**config.mk**
```make
export PLATFORM = ihp-sg13g2
export DESIGN_NAME = ahbl_arbiter
export DESIGN_NICKNAME = d
export VERILOG_FILES = /design/src/rtl/ahbl_arbiter.sv
export SDC_FILE = /design/constraint.sdc
export NUM_CORES = 1
export LEC_CHECK = 0
export ABC_AREA = 1
export BUFFER_PORTS_ARGS = -buffer_cell sg13g2_buf_2
export CORE_AREA = 20 20 175 178
export DETAILED_ROUTE_END_ITERATION = 8
export DIE_AREA = 0 0 195 198
export GPL_ROUTABILITY_DRIVEN = 0
export GPL_TIMING_DRIVEN = 0
export PLACE_DENSITY = 0.83
export SYNTH_ARGS = -nofsm -noshare
export SYNTH_HDL_FRONTEND = slang
export SYNTH_SLANG_ARGS = --single-unit
```
**constraint.sdc**
```tcl
create_clock -name clk -period 1.6 [get_ports clk]
set_clock_uncertainty 0.15 [all_clocks]
set_input_delay 0.32 -clock clk [delete_from_list [all_inputs] [get_ports clk]]
set_output_delay 0.32 -clock clk [all_outputs]
set_load 0.02 [all_outputs]
```
**src/rtl/ahbl_arbiter.sv**
```systemverilog
// ----------------------------------------------------------------------------
// ahbl_arbiter
//
// AHB-lite N:1 fixed-priority arbiter. Several upstream masters share one
// downstream slave bus; the lowest port index wins. An address phase that
// loses arbitration is parked in a per-port buffer and the owning master is
// held in its data phase (HREADYOUT low) until the parked transfer has been
// issued downstream and its data phase has completed.
//
// Ports
//   clk, rst_n            clock, asynchronous active-low reset
//   src_hready[N]         per-port bus HREADY (tie to src_hready_resp for a
//                         true master)
//   src_hready_resp[N]    per-port HREADYOUT
//   src_hresp[N]          per-port HRESP
//   src_haddr/hwrite/htrans/hsize/hburst/hprot/hmastlock/hwdata
//                         per-port address/control and write data, packed
//                         with port 0 in the least significant slice
//   src_hrdata            downstream HRDATA broadcast to every port
//   dst_hready            downstream HREADY (equal to dst_hready_resp)
//   dst_hready_resp       slave HREADYOUT
//   dst_hresp             slave HRESP
//   dst_haddr..dst_hmastlock  muxed address phase
//   dst_hwdata            write data of the current data-phase owner
//   dst_hrdata            slave read data
// ----------------------------------------------------------------------------
module ahbl_arbiter #(
    parameter int N_PORTS = 2,
    parameter int W_ADDR  = 32,
    parameter int W_DATA  = 32
) (
    input  logic                        clk,
    input  logic                        rst_n,

    input  logic [N_PORTS-1:0]          src_hready,
    output logic [N_PORTS-1:0]          src_hready_resp,
    output logic [N_PORTS-1:0]          src_hresp,
    input  logic [N_PORTS*W_ADDR-1:0]   src_haddr,
    input  logic [N_PORTS-1:0]          src_hwrite,
    input  logic [N_PORTS*2-1:0]        src_htrans,
    input  logic [N_PORTS*3-1:0]        src_hsize,
    input  logic [N_PORTS*3-1:0]        src_hburst,
    input  logic [N_PORTS*4-1:0]        src_hprot,
    input  logic [N_PORTS-1:0]          src_hmastlock,
    input  logic [N_PORTS*W_DATA-1:0]   src_hwdata,
    output logic [N_PORTS*W_DATA-1:0]   src_hrdata,

    output logic                        dst_hready,
    input  logic                        dst_hready_resp,
    input  logic                        dst_hresp,
    output logic [W_ADDR-1:0]           dst_haddr,
    output logic                        dst_hwrite,
    output logic [1:0]                  dst_htrans,
    output logic [2:0]                  dst_hsize,
    output logic [2:0]                  dst_hburst,
    output logic [3:0]                  dst_hprot,
    output logic                        dst_hmastlock,
    output logic [W_DATA-1:0]           dst_hwdata,
    input  logic [W_DATA-1:0]           dst_hrdata
);

    localparam logic [1:0] HTRANS_IDLE   = 2'b00;
    localparam logic [1:0] HTRANS_NONSEQ = 2'b10;
    localparam int         W_IDX         = (N_PORTS > 1) ? $clog2(N_PORTS) : 1;

    // State
    logic [N_PORTS-1:0]  buf_valid_q, buf_valid_d;
    logic [W_ADDR-1:0]   buf_haddr_q [N_PORTS];
    logic [N_PORTS-1:0]  buf_hwrite_q;
    logic [2:0]          buf_hsize_q [N_PORTS];
    logic [2:0]          buf_hburst_q [N_PORTS];
    logic [3:0]          buf_hprot_q [N_PORTS];
    logic [N_PORTS-1:0]  buf_hmastlock_q;
    logic [N_PORTS-1:0]  mst_sel_q;      // one-hot data-phase owner, 0 = idle
    logic                lock_hold_q;
    logic [W_IDX-1:0]    lock_owner_q;

    // Per-port request and effective address phase
    logic [N_PORTS-1:0]  live_req;
    logic [N_PORTS-1:0]  live_capt;
    logic [N_PORTS-1:0]  req;
    logic [N_PORTS-1:0]  capt;
    logic [N_PORTS-1:0]  accepted;
    logic [W_ADDR-1:0]   a_haddr [N_PORTS];
    logic [N_PORTS-1:0]  a_hwrite;
    logic [1:0]          a_htrans [N_PORTS];
    logic [2:0]          a_hsize [N_PORTS];
    logic [2:0]          a_hburst [N_PORTS];
    logic [3:0]          a_hprot [N_PORTS];
    logic [N_PORTS-1:0]  a_hmastlock;

    // Grant
    logic [N_PORTS-1:0]  grant_vec;
    logic                grant_any;
    logic [W_IDX-1:0]    grant_idx;

    genvar gi;
    generate
        for (gi = 0; gi < N_PORTS; gi++) begin : g_port
            assign live_req[gi]  = src_hready[gi] & (src_htrans[gi*2 +: 2] != HTRANS_IDLE);
            // Only NONSEQ/SEQ (htrans[1] set) are real transfers worth parking;
            // IDLE and BUSY are never buffered.
            assign live_capt[gi] = src_hready[gi] & src_htrans[gi*2+1];
            // Requests are masked while reset is asserted so the bus shows IDLE.
            assign req[gi]       = rst_n & (buf_valid_q[gi] | live_req[gi]);

            assign a_haddr[gi]     = buf_valid_q[gi] ? buf_haddr_q[gi]     : src_haddr[gi*W_ADDR +: W_ADDR];
            assign a_hwrite[gi]    = buf_valid_q[gi] ? buf_hwrite_q[gi]    : src_hwrite[gi];
            // A parked transfer has lost its place in any burst, so it always
            // restarts as NONSEQ.
            assign a_htrans[gi]    = buf_valid_q[gi] ? HTRANS_NONSEQ       : src_htrans[gi*2 +: 2];
            assign a_hsize[gi]     = buf_valid_q[gi] ? buf_hsize_q[gi]     : src_hsize[gi*3 +: 3];
            assign a_hburst[gi]    = buf_valid_q[gi] ? buf_hburst_q[gi]    : src_hburst[gi*3 +: 3];
            assign a_hprot[gi]     = buf_valid_q[gi] ? buf_hprot_q[gi]     : src_hprot[gi*4 +: 4];
            assign a_hmastlock[gi] = buf_valid_q[gi] ? buf_hmastlock_q[gi] : src_hmastlock[gi];

            assign accepted[gi] = dst_hready_resp & grant_vec[gi];
            // A live request that is not taken downstream this cycle is parked.
            // While stalled the master's src_hready is low, so a port never
            // re-captures over an existing buffer.
            assign capt[gi]        = live_capt[gi] & ~buf_valid_q[gi] & ~accepted[gi];
            assign buf_valid_d[gi] = capt[gi] | (buf_valid_q[gi] & ~accepted[gi]);

            assign src_hready_resp[gi] = mst_sel_q[gi] ? dst_hready_resp : ~buf_valid_q[gi];
            assign src_hresp[gi]       = mst_sel_q[gi] & dst_hresp;
            assign src_hrdata[gi*W_DATA +: W_DATA] = dst_hrdata;
        end
    endgenerate

    // Fixed-priority grant; a locked sequence keeps the bus on its owner and
    // leaves it idle if the owner pauses.
    always_comb begin
        grant_vec = '0;
        grant_any = 1'b0;
        grant_idx = '0;
        if (lock_hold_q) begin
            if (req[lock_owner_q]) begin
                grant_any               = 1'b1;
                grant_idx               = lock_owner_q;
                grant_vec[lock_owner_q] = 1'b1;
            end
        end else begin
            for (int i = 0; i < N_PORTS; i++) begin
                if (req[i] && !grant_any) begin
                    grant_any    = 1'b1;
                    grant_idx    = W_IDX'(i);
                    grant_vec[i] = 1'b1;
                end
            end
        end
    end

    // Downstream address phase
    always_comb begin
        dst_haddr     = src_haddr[W_ADDR-1:0];
        dst_hwrite    = src_hwrite[0];
        dst_htrans    = HTRANS_IDLE;
        dst_hsize     = src_hsize[2:0];
        dst_hburst    = src_hburst[2:0];
        dst_hprot     = src_hprot[3:0];
        dst_hmastlock = src_hmastlock[0];
        if (grant_any) begin
            dst_haddr     = a_haddr[grant_idx];
            dst_hwrite    = a_hwrite[grant_idx];
            dst_htrans    = a_htrans[grant_idx];
            dst_hsize     = a_hsize[grant_idx];
            dst_hburst    = a_hburst[grant_idx];
            dst_hprot     = a_hprot[grant_idx];
            dst_hmastlock = a_hmastlock[grant_idx];
        end
    end

    // Write data follows the data-phase owner
    always_comb begin
        dst_hwdata = '0;
        for (int i = 0; i < N_PORTS; i++) begin
            if (mst_sel_q[i]) begin
                dst_hwdata = dst_hwdata | src_hwdata[i*W_DATA +: W_DATA];
            end
        end
    end

    assign dst_hready = dst_hready_resp;

    always_ff @(posedge clk or negedge rst_n) begin
        if (!rst_n) begin
            buf_valid_q  <= '0;
            mst_sel_q    <= '0;
            lock_hold_q  <= 1'b0;
            lock_owner_q <= '0;
        end else begin
            buf_valid_q <= buf_valid_d;
            if (dst_hready_resp) begin
                mst_sel_q    <= grant_vec;
                lock_hold_q  <= grant_any & dst_hmastlock;
                lock_owner_q <= grant_idx;
            end
        end
    end

    // Buffer payload needs no reset: it is only observed while buf_valid_q is set.
    always_ff @(posedge clk) begin
        for (int i = 0; i < N_PORTS; i++) begin
            if (capt[i]) begin
                buf_haddr_q[i]     <= src_haddr[i*W_ADDR +: W_ADDR];
                buf_hwrite_q[i]    <= src_hwrite[i];
                buf_hsize_q[i]     <= src_hsize[i*3 +: 3];
                buf_hburst_q[i]    <= src_hburst[i*3 +: 3];
                buf_hprot_q[i]     <= src_hprot[i*4 +: 4];
                buf_hmastlock_q[i] <= src_hmastlock[i];
            end
        end
    end

endmodule

```
==> reports/results.tsv, run 1 <==
stage	metric	value	unit
clock_tree	Worst-Skew Late Latency	0.30	ns
logic_synthesis	post-synthesis cell count	947	
timing	crit path time final	2.26	ns
clock_tree	clock-pin transition on the worst setup and hold timing paths	0.03	ns
clock_tree	CTS Buf Count	17	
setup_path	R2R cell count	16	
clock_tree	TritonCTS clock tree	done	
drt	TritonRoute pass-1 iters	5	
grt	Congestion Overflow GR	0	
logic_synthesis	Synth area leaders	dfrbpq_1 39%, nand2_1 15%, nand3_1 7.2%	
final_layout	Syn-to-layout area delta	77.7	%
logic_synthesis	FF+latch count, synth	93	
timing	Fin Setup TNS	-39.43	ns
setup_path	crit end category	output port	
timing	Max Fclk	0.443	GHz
worst_hold_path	WHS Endpoint	buf_haddr_q[0][44]	
drt	remaining antenna violation count	0	
timing	Max-slew headroom	90.3	%
timing	max-fanout violation count	1	
setup_path	critical path launch point type	register	
die	Die ar.	38600	sq um
power	Switching Fraction	33.1	%
logic_synthesis	share of the synthesized area in the top cell type	38.7	%
outcome	status	complete, but fails checks	
drt	vias	9691	
run	max-cap viol count	0	
drt	initial DRC count	1189	
logic_synthesis	Yosys warning total	1	
die	core area	24000	sq um
drt	WL final	56500	um
final_layout	ANT cells	0	
die	Rows	41	
power	total power	13800	uW
setup_path	critical path type	register to output port	
power	clock group share of total power	16.7	%
timing	unrepaired setup endpoints after global routing	yes	
place	IO Port Bufs	307	
clock_tree	Root Buffer	buf_8	
grt	All-Layer GR Usage	15.4	%
logic_synthesis	Mapped Area	11800	sq um
final_layout	Final Core Density	87.4	%
setup_path	Worst EP arrival	1.79	ns
grt	largest net degree at the start of global routing	17	
setup_path	reg-to-reg endpoint	buf_haddr_q[0][23]	
timing	Final Max Tran Viols	0	
setup_path	Worst R2R Setup Slack	-0.22	ns
outcome	violated checks	fanout limit, setup timing	
grt	initial antenna violation count	0	
grt	vias in the first global route	8088	
place	DP Wirelength	34400	um
die	initial core utilization	49.2	%
logic_synthesis	Mean Syn Cell Area	12.4	sq um
clock_tree	# H-tree levels	4	
drt	Avg WL per Cell	38.1	um
worst_hold_path	HP Start	src_haddr[44]	
timing	hold_ws	0.0512	ns
drt	# DRC	0	
setup_path	CP max FO	8	
power	LEAKAGE	0.474	uW
logic_synthesis	count of cell types in the netlist	22	
timing	Final Hold Viols	0	
drt	DR vias/cell	6.54	
power	net switching power figure	4560	uW
clock_tree	clock sinks	93	
power	Seq pwr share	35.6	%
worst_hold_path	worst hold path type	input port to register	
power	pwr dens	659	nW/um^2
final_layout	fin nets	1675	
setup_path	CP Data Required Time	1.13	ns
die	tap cell count	0	
power	maximum vdd drop	0.00804	V
final_layout	ratio of cells with drive above 1 in the final layout	44.9	%
timing	actual slew at the worst max-slew pin	0.242	ns
worst_hold_path	Hold Crit Depth	3	
power	Int Pwr	9230	uW
logic_synthesis	Synth area leader	dfrbpq_1	
setup_path	worst r2r src	buf_valid_q[0]	
timing	final setup violating endpoints	134	
die	chip width	195	um
timing	period utilization	141	%
die	Die Ht	198	um
grt	first-pass GRT wire length	65400	um
clock_tree	CTS Hold Bufs	0	
timing	post-layout worst setup margin	-0.660	ns
die	# IOs	341	
logic_synthesis	post-synthesis sequential area ratio	38.7	%
clock_tree	CTS max path bufs	2	
power	Comb power frac	47.7	%
layer usage:
layer / GRT usage, % / vias to the layer above / wire, um
Metal5: 0.152 / - / 281
Metal2: 38.2 / 4642 / 25100
Metal4: 2.98 / 31 / 8010
Metal1: - / 4026 / -
Metal3: 22.5 / 992 / 23200
logic make-up after synthesis:
| family | Yosys count | share of synthesized area, % |
|---|---|---|
| simple gates | 430 | 28.8 |
| buf+inv | 221 | 14.6 |
| compound gates | 174 | 13.5 |
| flops | 93 | 38.7 |
| mux | 28 | 4.31 |
| other cells | 1 | 0.0616 |
synthesized netlist by cell type:
library cell    n
o21ai_1        82
nand2_1       238
tiehi           1
a21oi_2         2
nand3_1        94
buf_2          32
inv_4           1
buf_1          88
inv_2           1
inv_1          83
mux2_1         28
buf_8          10
dfrbpq_1       93
nor2b_1        16
a21o_1          1
nand2_2         5
nand2b_1       28
a21oi_1        89
nor3_1          2
buf_4           6
nor2_1         46
and3_1          1
repair_timing:
item / in CTS / in global routing
setup buffers: 32 / 35
setup endpoints to repair: 138 / 161
resized for setup: 255 / 296
pin swaps: 38 / 58
power by group through the flow:
stage	combinational [uW]	clock, uW	sequential (uW)
finish	6580	2310	4910
global route	6830	2370	4940
CTS	4940	2230	4730
detailed placement	3770	0	4730
global placement	3520	0	4700
floorplan	2350	0	4650
layout by cell type (no fill, tap or decap), drive strengths merged:
cell | netlist | final
o21ai | 82 | 82
a21o | 1 | 1
tiehi | 1 | 88
dfrbpq | 93 | 93
and3 | 1 | 1
a21oi | 91 | 91
nand3 | 94 | 94
nand2 | 243 | 243
nand2b | 28 | 28
nor2b | 16 | 16
inv | 85 | 88
nor2 | 46 | 46
mux2 | 28 | 28
nor3 | 2 | 2
buf | 136 | 581
sequential cells by signal, summed over array words and instances (netlist names):
name,cells
buf_valid_q,2
buf_haddr_q,64
buf_hsize_q,6
buf_hmastlock_q,2
buf_hprot_q,8
buf_hwrite_q,2
buf_hburst_q,6
mst_sel_q,2
lock_hold_q,1
critical path: stages, from the launching register on:
cell      delay [ns]
dfrbpq_2        0.22
inv_4           0.04
nand3_1         0.07
buf_1           0.10
nand3_1         0.18
nand2b_2        0.11
buf_8           0.10
buf_16          0.09
buf_4           0.11
buf_8           0.09
nand2_1         0.08
a21oi_1         0.11
nor2_1          0.06
buf_2           0.11
area by class of cell:
cell class | instances | area [sq um]
inverters | 85 | 483
plain buffers | 125 | 1750
multi-input cells | 632 | 6270
repair buffers | 439 | 6460
flip-flops and latches | 93 | 4560
clock buffers | 17 | 749
fillers | 648 | 3010
clock inverters | 3 | 16.3
tie cells | 88 | 639
metrics by stage:
step                      cell area (sq um)  instances  worst slack (ns)
after floorplan                       12400       1034          0.000257
final                                 20900       1482            -0.660
after detailed placement              15700       1408            -0.716
after global placement                15200       1341            -0.310
after CTS                             18500       1458            -0.424
after global routing                  20900       1482            -0.718
worst max path at each step:
stage                   startpoint             to  slack, ns  cells after the start
global route        buf_valid_q[0]  dst_haddr[19]      -0.72                     13
detailed placement   src_htrans[0]  dst_haddr[16]      -0.72                     13
finish              buf_valid_q[0]  dst_haddr[19]      -0.66                     13
floorplan            src_htrans[0]  dst_htrans[1]     0.0003                      9
CTS                 buf_valid_q[0]   dst_haddr[9]      -0.42                     14
global placement             rst_n  dst_htrans[1]      -0.31                     10
Power figures use the tool's default switching activity.
==> run 2: changes to the inputs <==
--- a/config.mk
+++ b/config.mk
@@ -10,7 +10,6 @@
 export CORE_AREA = 20 20 175 178
 export DETAILED_ROUTE_END_ITERATION = 8
 export DIE_AREA = 0 0 195 198
-export GPL_ROUTABILITY_DRIVEN = 0
 export GPL_TIMING_DRIVEN = 0
 export PLACE_DENSITY = 0.83
 export SYNTH_ARGS = -nofsm -noshare
==> constraint.sdc (replaced) <==
create_clock -name clk -period 1.6 [get_ports clk]
set_clock_uncertainty 0.15 [all_clocks]
set_input_delay 0.08 -clock clk [delete_from_list [all_inputs] [get_ports clk]]
set_output_delay 0.08 -clock clk [all_outputs]
set_load 0.02 [all_outputs]
==> run 2 against run 1 <==
  * The run still ends with fanout limit, setup timing unresolved
  * Final cell count increased by 6.0%
  * Clock-buffer cell count unchanged
  * Register-to-register slack about the same
  * Sequential cell count unchanged
  * Global-route usage increased by 1.6 points
  * Via count increased by 4.5%
  * Die area unchanged
  * Critical path type unchanged
  * Highest routed layer unchanged
==> reports/results.tsv, run 2 (same netlist as run 1, synthesis figures left out) <==
stage	metric	value	unit	change
final_layout	Largest register FFs	64		unchanged
die	initial core utilization	49.2	%	unchanged
run	max-cap viol count	0		unchanged
timing	unrepaired setup endpoints after global routing	yes		unchanged
drt	vias	10126		was 9691
final_layout	most frequent cells in the layout	308 x buf_2, 153 x nand2_1, 120 x buf_1, 94 x nand3_1, 93 x dlygate4sd3_1		was 299 x buf_2, 139 x nand2_1, 113 x buf_1, 104 x nand2_2, 94 x nand3_1
grt	largest net degree at the start of global routing	17		unchanged
grt	initial antenna violation count	0		unchanged
timing	hold_ws	0.0577	ns	was 0.0512 ns
drt	WL final	59200	um	was 56500 um
clock_tree	clock-pin transition on the worst setup and hold timing paths	0.03	ns	about the same
timing	max-fanout violation count	1		unchanged
die	# IOs	341		unchanged
power	total power	13800	uW	about the same
final_layout	biggest regs	buf_haddr_q x64, buf_hprot_q x8		unchanged
power	LEAKAGE	0.443	uW	was 0.474 uW
timing	post-layout worst setup margin	-0.308	ns	was -0.660 ns
timing	Fin Setup TNS	-19.66	ns	was -39.43 ns
timing	Final Hold Viols	0		unchanged
clock_tree	CTS max path bufs	2		unchanged
clock_tree	clock sinks	93		unchanged
die	Rows	41		unchanged
power	pwr dens	642	nW/um^2	was 659 nW/um^2
drt	remaining antenna violation count	0		unchanged
grt	Congestion Overflow GR	0		unchanged
die	tap cell count	0		unchanged
clock_tree	Worst-Skew Late Latency	0.31	ns	was 0.30 ns
setup_path	CP Data Required Time	1.37	ns	was 1.13 ns
drt	DR vias/cell	6.45		was 6.54
timing	final setup violating endpoints	126		was 134
grt	vias in the first global route	8863		was 8088
grt	All-Layer GR Usage	17.0	%	was 15.4%
setup_path	CP max FO	8		unchanged
power	maximum vdd drop	0.00901	V	was 0.00804 V
timing	period utilization	119	%	was 141%
final_layout	Largest Register	buf_haddr_q		unchanged
drt	Avg WL per Cell	37.7	um	was 38.1 um
final_layout	fin nets	1764		was 1675
timing	actual slew at the worst max-slew pin	0.303	ns	was 0.242 ns
drt	initial DRC count	1244		was 1189
clock_tree	CTS Buf Count	17		unchanged
final_layout	Syn-to-layout area delta	82.9	%	was 77.7%
grt	first-pass GRT wire length	72400	um	was 65400 um
clock_tree	# H-tree levels	4		unchanged
die	chip width	195	um	unchanged
setup_path	Worst EP arrival	1.68	ns	was 1.79 ns
clock_tree	TritonCTS clock tree	done		unchanged
final_layout	commonest non-fill, non-tap cell in the layout	buf_2		unchanged
place	DP Wirelength	34400	um	unchanged
final_layout	ratio of cells with drive above 1 in the final layout	40.9	%	was 44.9%
timing	Max-slew headroom	87.9	%	was 90.3%
timing	Max Fclk	0.524	GHz	was 0.443 GHz
setup_path	critical path launch point type	register		unchanged
setup_path	critical path type	register to output port		unchanged
drt	TritonRoute pass-1 iters	5		unchanged
clock_tree	Root Buffer	buf_8		unchanged
place	routability cong.	0.743		
die	Die ar.	38600	sq um	unchanged
worst_hold_path	worst hold path type	input port to register		unchanged
die	Die Ht	198	um	unchanged
outcome	violated checks	fanout limit, setup timing		unchanged
place	IO Port Bufs	307		unchanged
drt	# DRC	0		unchanged
die	core area	24000	sq um	unchanged
setup_path	crit end category	output port		unchanged
outcome	status	complete, but fails checks		unchanged
timing	crit path time final	1.91	ns	was 2.26 ns
timing	Final Max Tran Viols	0		unchanged
final_layout	ANT cells	0		unchanged
final_layout	Final Core Density	90.0	%	was 87.4%
## run 2: timing repair
action | in CTS | in global routing
pin swaps | 33 | 46
hold endpoints to repair | 97 | 0
setup endpoints to repair | 109 | 156
resized for setup | 223 | 242
setup buffers | 32 | 27
hold buffers | 94 | 0
## run 2: per-layer routing
metal | track usage [%] | wire length (um) | vias to the layer above | part of all wire, %
Metal1 | - | - | 4198 | -
Metal2 | 43.4 | 25200 | 4776 | 43
Metal3 | 24.5 | 24200 | 1110 | 41
Metal4 | 2.58 | 9570 | 42 | 16
Metal5 | 0.152 | 294 | - | 0.50
## run 2: path summary, 6_finish.rpt
kind                                      end          startpoint  cells past startpoint  slack, ns
max                              dst_haddr[2]      buf_valid_q[1]                      9      -0.31
min                        buf_hburst_q[0][5]       src_hready[1]                      5       0.06
max reg2reg                 buf_hsize_q[0][3]      buf_valid_q[0]                     17      -0.21
min reg2reg                buf_haddr_q[0][43]  buf_haddr_q[0][43]                      2       0.14
max in group asynchronous        mst_sel_q[0]               rst_n                      2       0.89
min in group asynchronous      buf_valid_q[1]               rst_n                      2       0.38
## run 2: worst max-delay path, stage by stage, from the launching register on
cell	delay, ns
dfrbpq_2	0.21
buf_16	0.09
buf_1	0.13
buf_1	0.29
nor2b_1	0.16
a21oi_1	0.17
nand2_1	0.09
nand2_1	0.08
a21oi_2	0.05
buf_8	0.09
## run 2: power breakdown
part | internal, uW | total, uW | switching [uW]
Clock | 1500 | 2330 | 821
Combinational | 3250 | 6590 | 3340
Sequential | 4430 | 4930 | 504
## run 2: metrics by stage
stage	instance area [sq um]	worst slack [ns]	instances
after floorplan	12400	0.311	1034
after global placement	15200	0.0841	1341
after detailed placement	15700	-0.453	1408
after CTS	19800	-0.182	1552
after global routing	21600	-0.397	1571
final	21600	-0.308	1571
## run 2: final cells by class
| cell class | instances | area [sq um] |
|---|---|---|
| inverters | 85 | 477 |
| flip-flops and latches | 93 | 4560 |
| clock inverters | 3 | 16.3 |
| tie cells | 88 | 639 |
| clock buffers | 17 | 749 |
| multi-input cells | 632 | 6240 |
| repair buffers | 524 | 7280 |
| plain buffers | 129 | 1590 |
| fillers | 608 | 2400 |
==> run 3: changes to the inputs <==
==> config.mk (replaced) <==
export PLATFORM = ihp-sg13g2
export DESIGN_NAME = ahbl_arbiter
export DESIGN_NICKNAME = d
export VERILOG_FILES = /design/src/rtl/ahbl_arbiter.sv
export SDC_FILE = /design/constraint.sdc
export NUM_CORES = 1
export LEC_CHECK = 0
export BUFFER_PORTS_ARGS = -buffer_cell sg13g2_buf_2
export CORE_AREA = 20 20 169 172
export DETAILED_ROUTE_END_ITERATION = 8
export DIE_AREA = 0 0 189 192
export GPL_TIMING_DRIVEN = 0
export PLACE_DENSITY = 0.82
export SKIP_LAST_GASP = 1
export SYNTH_ARGS = -nofsm -noshare
export SYNTH_HDL_FRONTEND = slang
export SYNTH_SLANG_ARGS = --single-unit
==> run 3 against run 2 <==
  * Global-route usage shrank 4.0 points
  * Critical path type unchanged
  * Via count shrank 34%
  * Die area fell by 6.0%
  * Maximum frequency grew 7.3%
  * Sequential share of layout area up 5.0 points
  * Setup slack better by 0.13 ns
  * Sequential cell count stayed put
  * The flow still finishes with violations (fanout limit, setup timing)
  * Largest power group is now registers
  * Area after synthesis shrank 11%
  * Total power down 28%
  * Routed wire length shrank 37%
==> reports/results.tsv, run 3 <==
stage	metric	value	unit	change
outcome	status	complete, but fails checks		unchanged
outcome	violated checks	fanout limit, setup timing		unchanged
timing	actual slew at the worst max-slew pin	0.285	ns	was 0.303 ns
timing	unrepaired setup endpoints after global routing	yes		unchanged
drt	# DRC	0		unchanged
setup_path	CP Data Required Time	1.37	ns	about the same
setup_path	max incr delay on CP	0.19	ns	was 0.29 ns
logic_synthesis	Mean Syn Cell Area	16.6	sq um	was 12.4 sq um
drt	vias	6702		was 10126
final_layout	ANT cells	0		unchanged
drt	DR vias/cell	5.51		was 6.45
setup_path	reg-to-reg endpoint	buf_haddr_q[0][55]		was buf_hsize_q[0][3]
place	routability cong.	0.687		was 0.743
timing	Final Max Tran Viols	0		unchanged
clock_tree	clock sinks	93		unchanged
setup_path	critical path type	register to output port		unchanged
power	total power	9940	uW	was 13800 uW
final_layout	Largest Register	buf_haddr_q		unchanged
drt	TritonRoute pass-1 iters	4		was 5
setup_path	crit end category	output port		unchanged
timing	max-fanout violation count	1		unchanged
timing	post-layout worst setup margin	-0.177	ns	was -0.308 ns
grt	Congestion Overflow GR	0		unchanged
place	IO Port Bufs	307		unchanged
setup_path	critical path launch point type	register		unchanged
power	LEAKAGE	0.468	uW	was 0.443 uW
clock_tree	Root Buffer	buf_8		unchanged
final_layout	biggest regs	buf_haddr_q x64, buf_hprot_q x8		unchanged
timing	Max-slew headroom	88.6	%	was 87.9%
logic_synthesis	Mapped Area	10500	sq um	was 11800 sq um
final_layout	Largest register FFs	64		unchanged
power	maximum vdd drop	0.0152	V	was 0.00901 V
timing	crit path time final	1.78	ns	was 1.91 ns
worst_hold_path	Hold Crit Depth	5		unchanged
final_layout	commonest non-fill, non-tap cell in the layout	buf_2		unchanged
setup_path	Worst R2R Setup Slack	0.09	ns	was -0.21 ns
run	max-cap viol count	0		unchanged
grt	vias in the first global route	6401		was 8863
timing	Final Hold Viols	0		unchanged
place	placed cell area	14200	sq um	was 15700 sq um
final_layout	number of fill cells	842		was 608
grt	first-pass GRT wire length	51900	um	was 72400 um
setup_path	R2R cell count	11		was 17
die	chip width	189	um	was 195 um
logic_synthesis	Synth area leader	dfrbpq_1		unchanged
clock_tree	CTS Buf Count	17		unchanged
setup_path	most used cell, CP	buf_16		
grt	largest net degree at the start of global routing	17		unchanged
logic_synthesis	Synth area leaders	dfrbpq_1 43%, mux2_1 21%, buf_1 6.0%		was dfrbpq_1 39%, nand2_1 15%, nand3_1 7.2%
logic_synthesis	share of the synthesized area in the top cell type	43.4	%	was 38.7%
die	initial core utilization	47.8	%	was 49.2%
place	DP Wirelength	26900	um	was 34400 um
timing	period utilization	111	%	was 119%
logic_synthesis	most numerous cell in the Yosys netlist	mux2_1		was nand2_1
logic_synthesis	FF+latch count, synth	93		unchanged
timing	Max Fclk	0.563	GHz	was 0.524 GHz
worst_hold_path	worst hold path type	input port to register		unchanged
die	tap cell count	0		unchanged
setup_path	CP delay by family, top	buffers and inverters		unchanged
clock_tree	Worst-Skew Late Latency	0.29	ns	was 0.31 ns
logic_synthesis	commonest cells in the synthesized netlist	119 x mux2_1, 93 x dfrbpq_1, 86 x buf_1		was 238 x nand2_1, 94 x nand3_1, 93 x dfrbpq_1
setup_path	CP max FO	8		unchanged
logic_synthesis	Yosys warning total	1		unchanged
setup_path	worst path cell trace	buf_8, buf_16, inv_8, nand2_2, nand3_1, buf_2, buf_2, buf_8, buf_16, buf_16, buf_16, o21ai_1, buf_2		was buf_16, buf_1, buf_1, nor2b_1, a21oi_1, nand2_1, nand2_1, a21oi_2, buf_8
final_layout	fin nets	1410		was 1764
setup_path	Worst Path Buf+Inv	10		was 4
die	Die ar.	36300	sq um	was 38600 sq um
grt	All-Layer GR Usage	13.0	%	was 17.0%
clock_tree	clock-pin transition on the worst setup and hold timing paths	0.03	ns	about the same
die	Die Ht	192	um	was 198 um
logic_synthesis	post-synthesis sequential area ratio	43.4	%	was 38.7%
clock_tree	CTS max path bufs	2		unchanged
clock_tree	TritonCTS clock tree	done		unchanged
die	# IOs	341		unchanged
final_layout	Design Area, Final	17400	sq um	was 21600 sq um
drt	remaining antenna violation count	0		unchanged
logic_synthesis	Post-synth top flop	dfrbpq_1		unchanged
timing	final setup violating endpoints	43		was 126
final_layout	most frequent cells in the layout	336 x buf_2, 119 x mux2_1, 118 x buf_1, 95 x dlygate4sd3_1, 90 x dfrbpq_1		was 308 x buf_2, 153 x nand2_1, 120 x buf_1, 94 x nand3_1, 93 x dlygate4sd3_1
logic_synthesis	count of cell types in the netlist	25		was 22
setup_path	worst r2r src	buf_valid_q[1]		was buf_valid_q[0]
drt	WL final	37200	um	was 59200 um
final_layout	Syn-to-layout area delta	66.3	%	was 82.9%
die	core area	21900	sq um	was 24000 sq um
drt	initial DRC count	484		was 1244
power	pwr dens	570	nW/um^2	was 642 nW/um^2
grt	initial antenna violation count	0		unchanged
setup_path	Crit-path slowest cell	dfrbpq_1		was buf_1
worst_hold_path	HP Start	src_hready[0]		was src_hready[1]
setup_path	Worst EP arrival	1.55	ns	was 1.68 ns
clock_tree	# H-tree levels	4		unchanged
worst_hold_path	WHS Endpoint	mst_sel_q[0]		was buf_hburst_q[0][5]
die	Rows	39		was 41
drt	Avg WL per Cell	30.5	um	was 37.7 um
final_layout	ratio of cells with drive above 1 in the final layout	33.7	%	was 40.9%
logic_synthesis	post-synthesis cell count	633		was 947
==> run 3: changes by cell type after synthesis, sizes merged, moves of 33 or more <==
cell,delta
and2,+33
mux2,+91
nand2,-210
a21oi,-60
a22oi,+34
nand3,-88
==> run 3: final cells by class <==
type                    count  area (sq um)  share of cell area, %
repair buffers            481          5390                   30.9
multi-input cells         372          4570                   26.2
flip-flops and latches     93          4560                   26.1
plain buffers             110          1220                   7.00
clock buffers              17           749                   4.30
tie cells                  88           639                   3.66
inverters                  53           301                   1.73
clock inverters             3          16.3                 0.0936
==> run 3: layer usage <==
metal | wire [um] | track usage, % | part of all wire, % | up-vias
Metal1 | - | - | - | 3254
Metal2 | 19000 | 33.9 | 51 | 3130
Metal3 | 15800 | 19.1 | 43 | 318
Metal4 | 2340 | 0.861 | 6.3 | 0
Metal5 | 0 | 0 | 0 | -
==> run 3: per-stage QoR <==
step	utilization (%)	hold WS, ns	worst slack [ns]	instances	TNS (ns)
6_report	79.5	0.0939	-0.177	1217	-4.88
5_1_grt	79.5	0.0976	-0.271	1217	-9.27
4_1_cts	77.7	0.0199	-0.186	1193	-5.77
3_5_place_dp	64.7	0.128	-0.341	1067	-19.90
3_3_place_gp	63.4	0.126	-0.00170	1027	-0.00170
2_1_floorplan	-	0.0270	0.276	720	0
==> run 3: logic make-up (layout without fill, tap and decap cells) <==
group | after synthesis | in the layout | synth area share [%]
buf+inv | 167 | 664 | 13.3
other cells | 1 | 88 | 0.0692
flops | 93 | 93 | 43.4
simple gates | 119 | 119 | 9.50
mux | 119 | 119 | 20.6
compound gates | 134 | 134 | 13.2
==> run 3: what timing repair did <==
| item | 4_1_cts | 5_1_grt |
|---|---|---|
| gates resized for setup | 77 | 41 |
| hold endpoints to repair | 97 | 0 |
| hold buffers | 95 | 0 |
| setup buffers | 14 | 30 |
| pin swaps | 16 | 28 |
| setup endpoints to repair | 113 | 121 |
==> run 3: power breakdown <==
part | internal, uW | switching (uW)
sequential | 4300 | 298
combinational | 1680 | 1420
clock | 1500 | 738
==> run 3: worst max-delay path by stage <==
| stage | from | end | slack (ns) | cells past startpoint |
|---|---|---|---|---|
| after CTS | lock_hold_q | dst_haddr[9] | -0.19 | 11 |
| after detailed placement | buf_valid_q[1] | dst_haddr[11] | -0.34 | 12 |
| after floorplan | buf_valid_q[0] | dst_haddr[17] | 0.28 | 9 |
| final | buf_valid_q[1] | dst_haddr[11] | -0.18 | 13 |
| after global routing | buf_valid_q[0] | dst_haddr[11] | -0.27 | 11 |
| after global placement | lock_hold_q | dst_haddr[9] | -0.002 | 9 |
==> run 3: worst min-delay path, stage by stage <==
cell and delay (ns):
buf_2 0.06, o21ai_1 0.12, and2_1 0.13, nand2b_1 0.07, o21ai_1 0.04
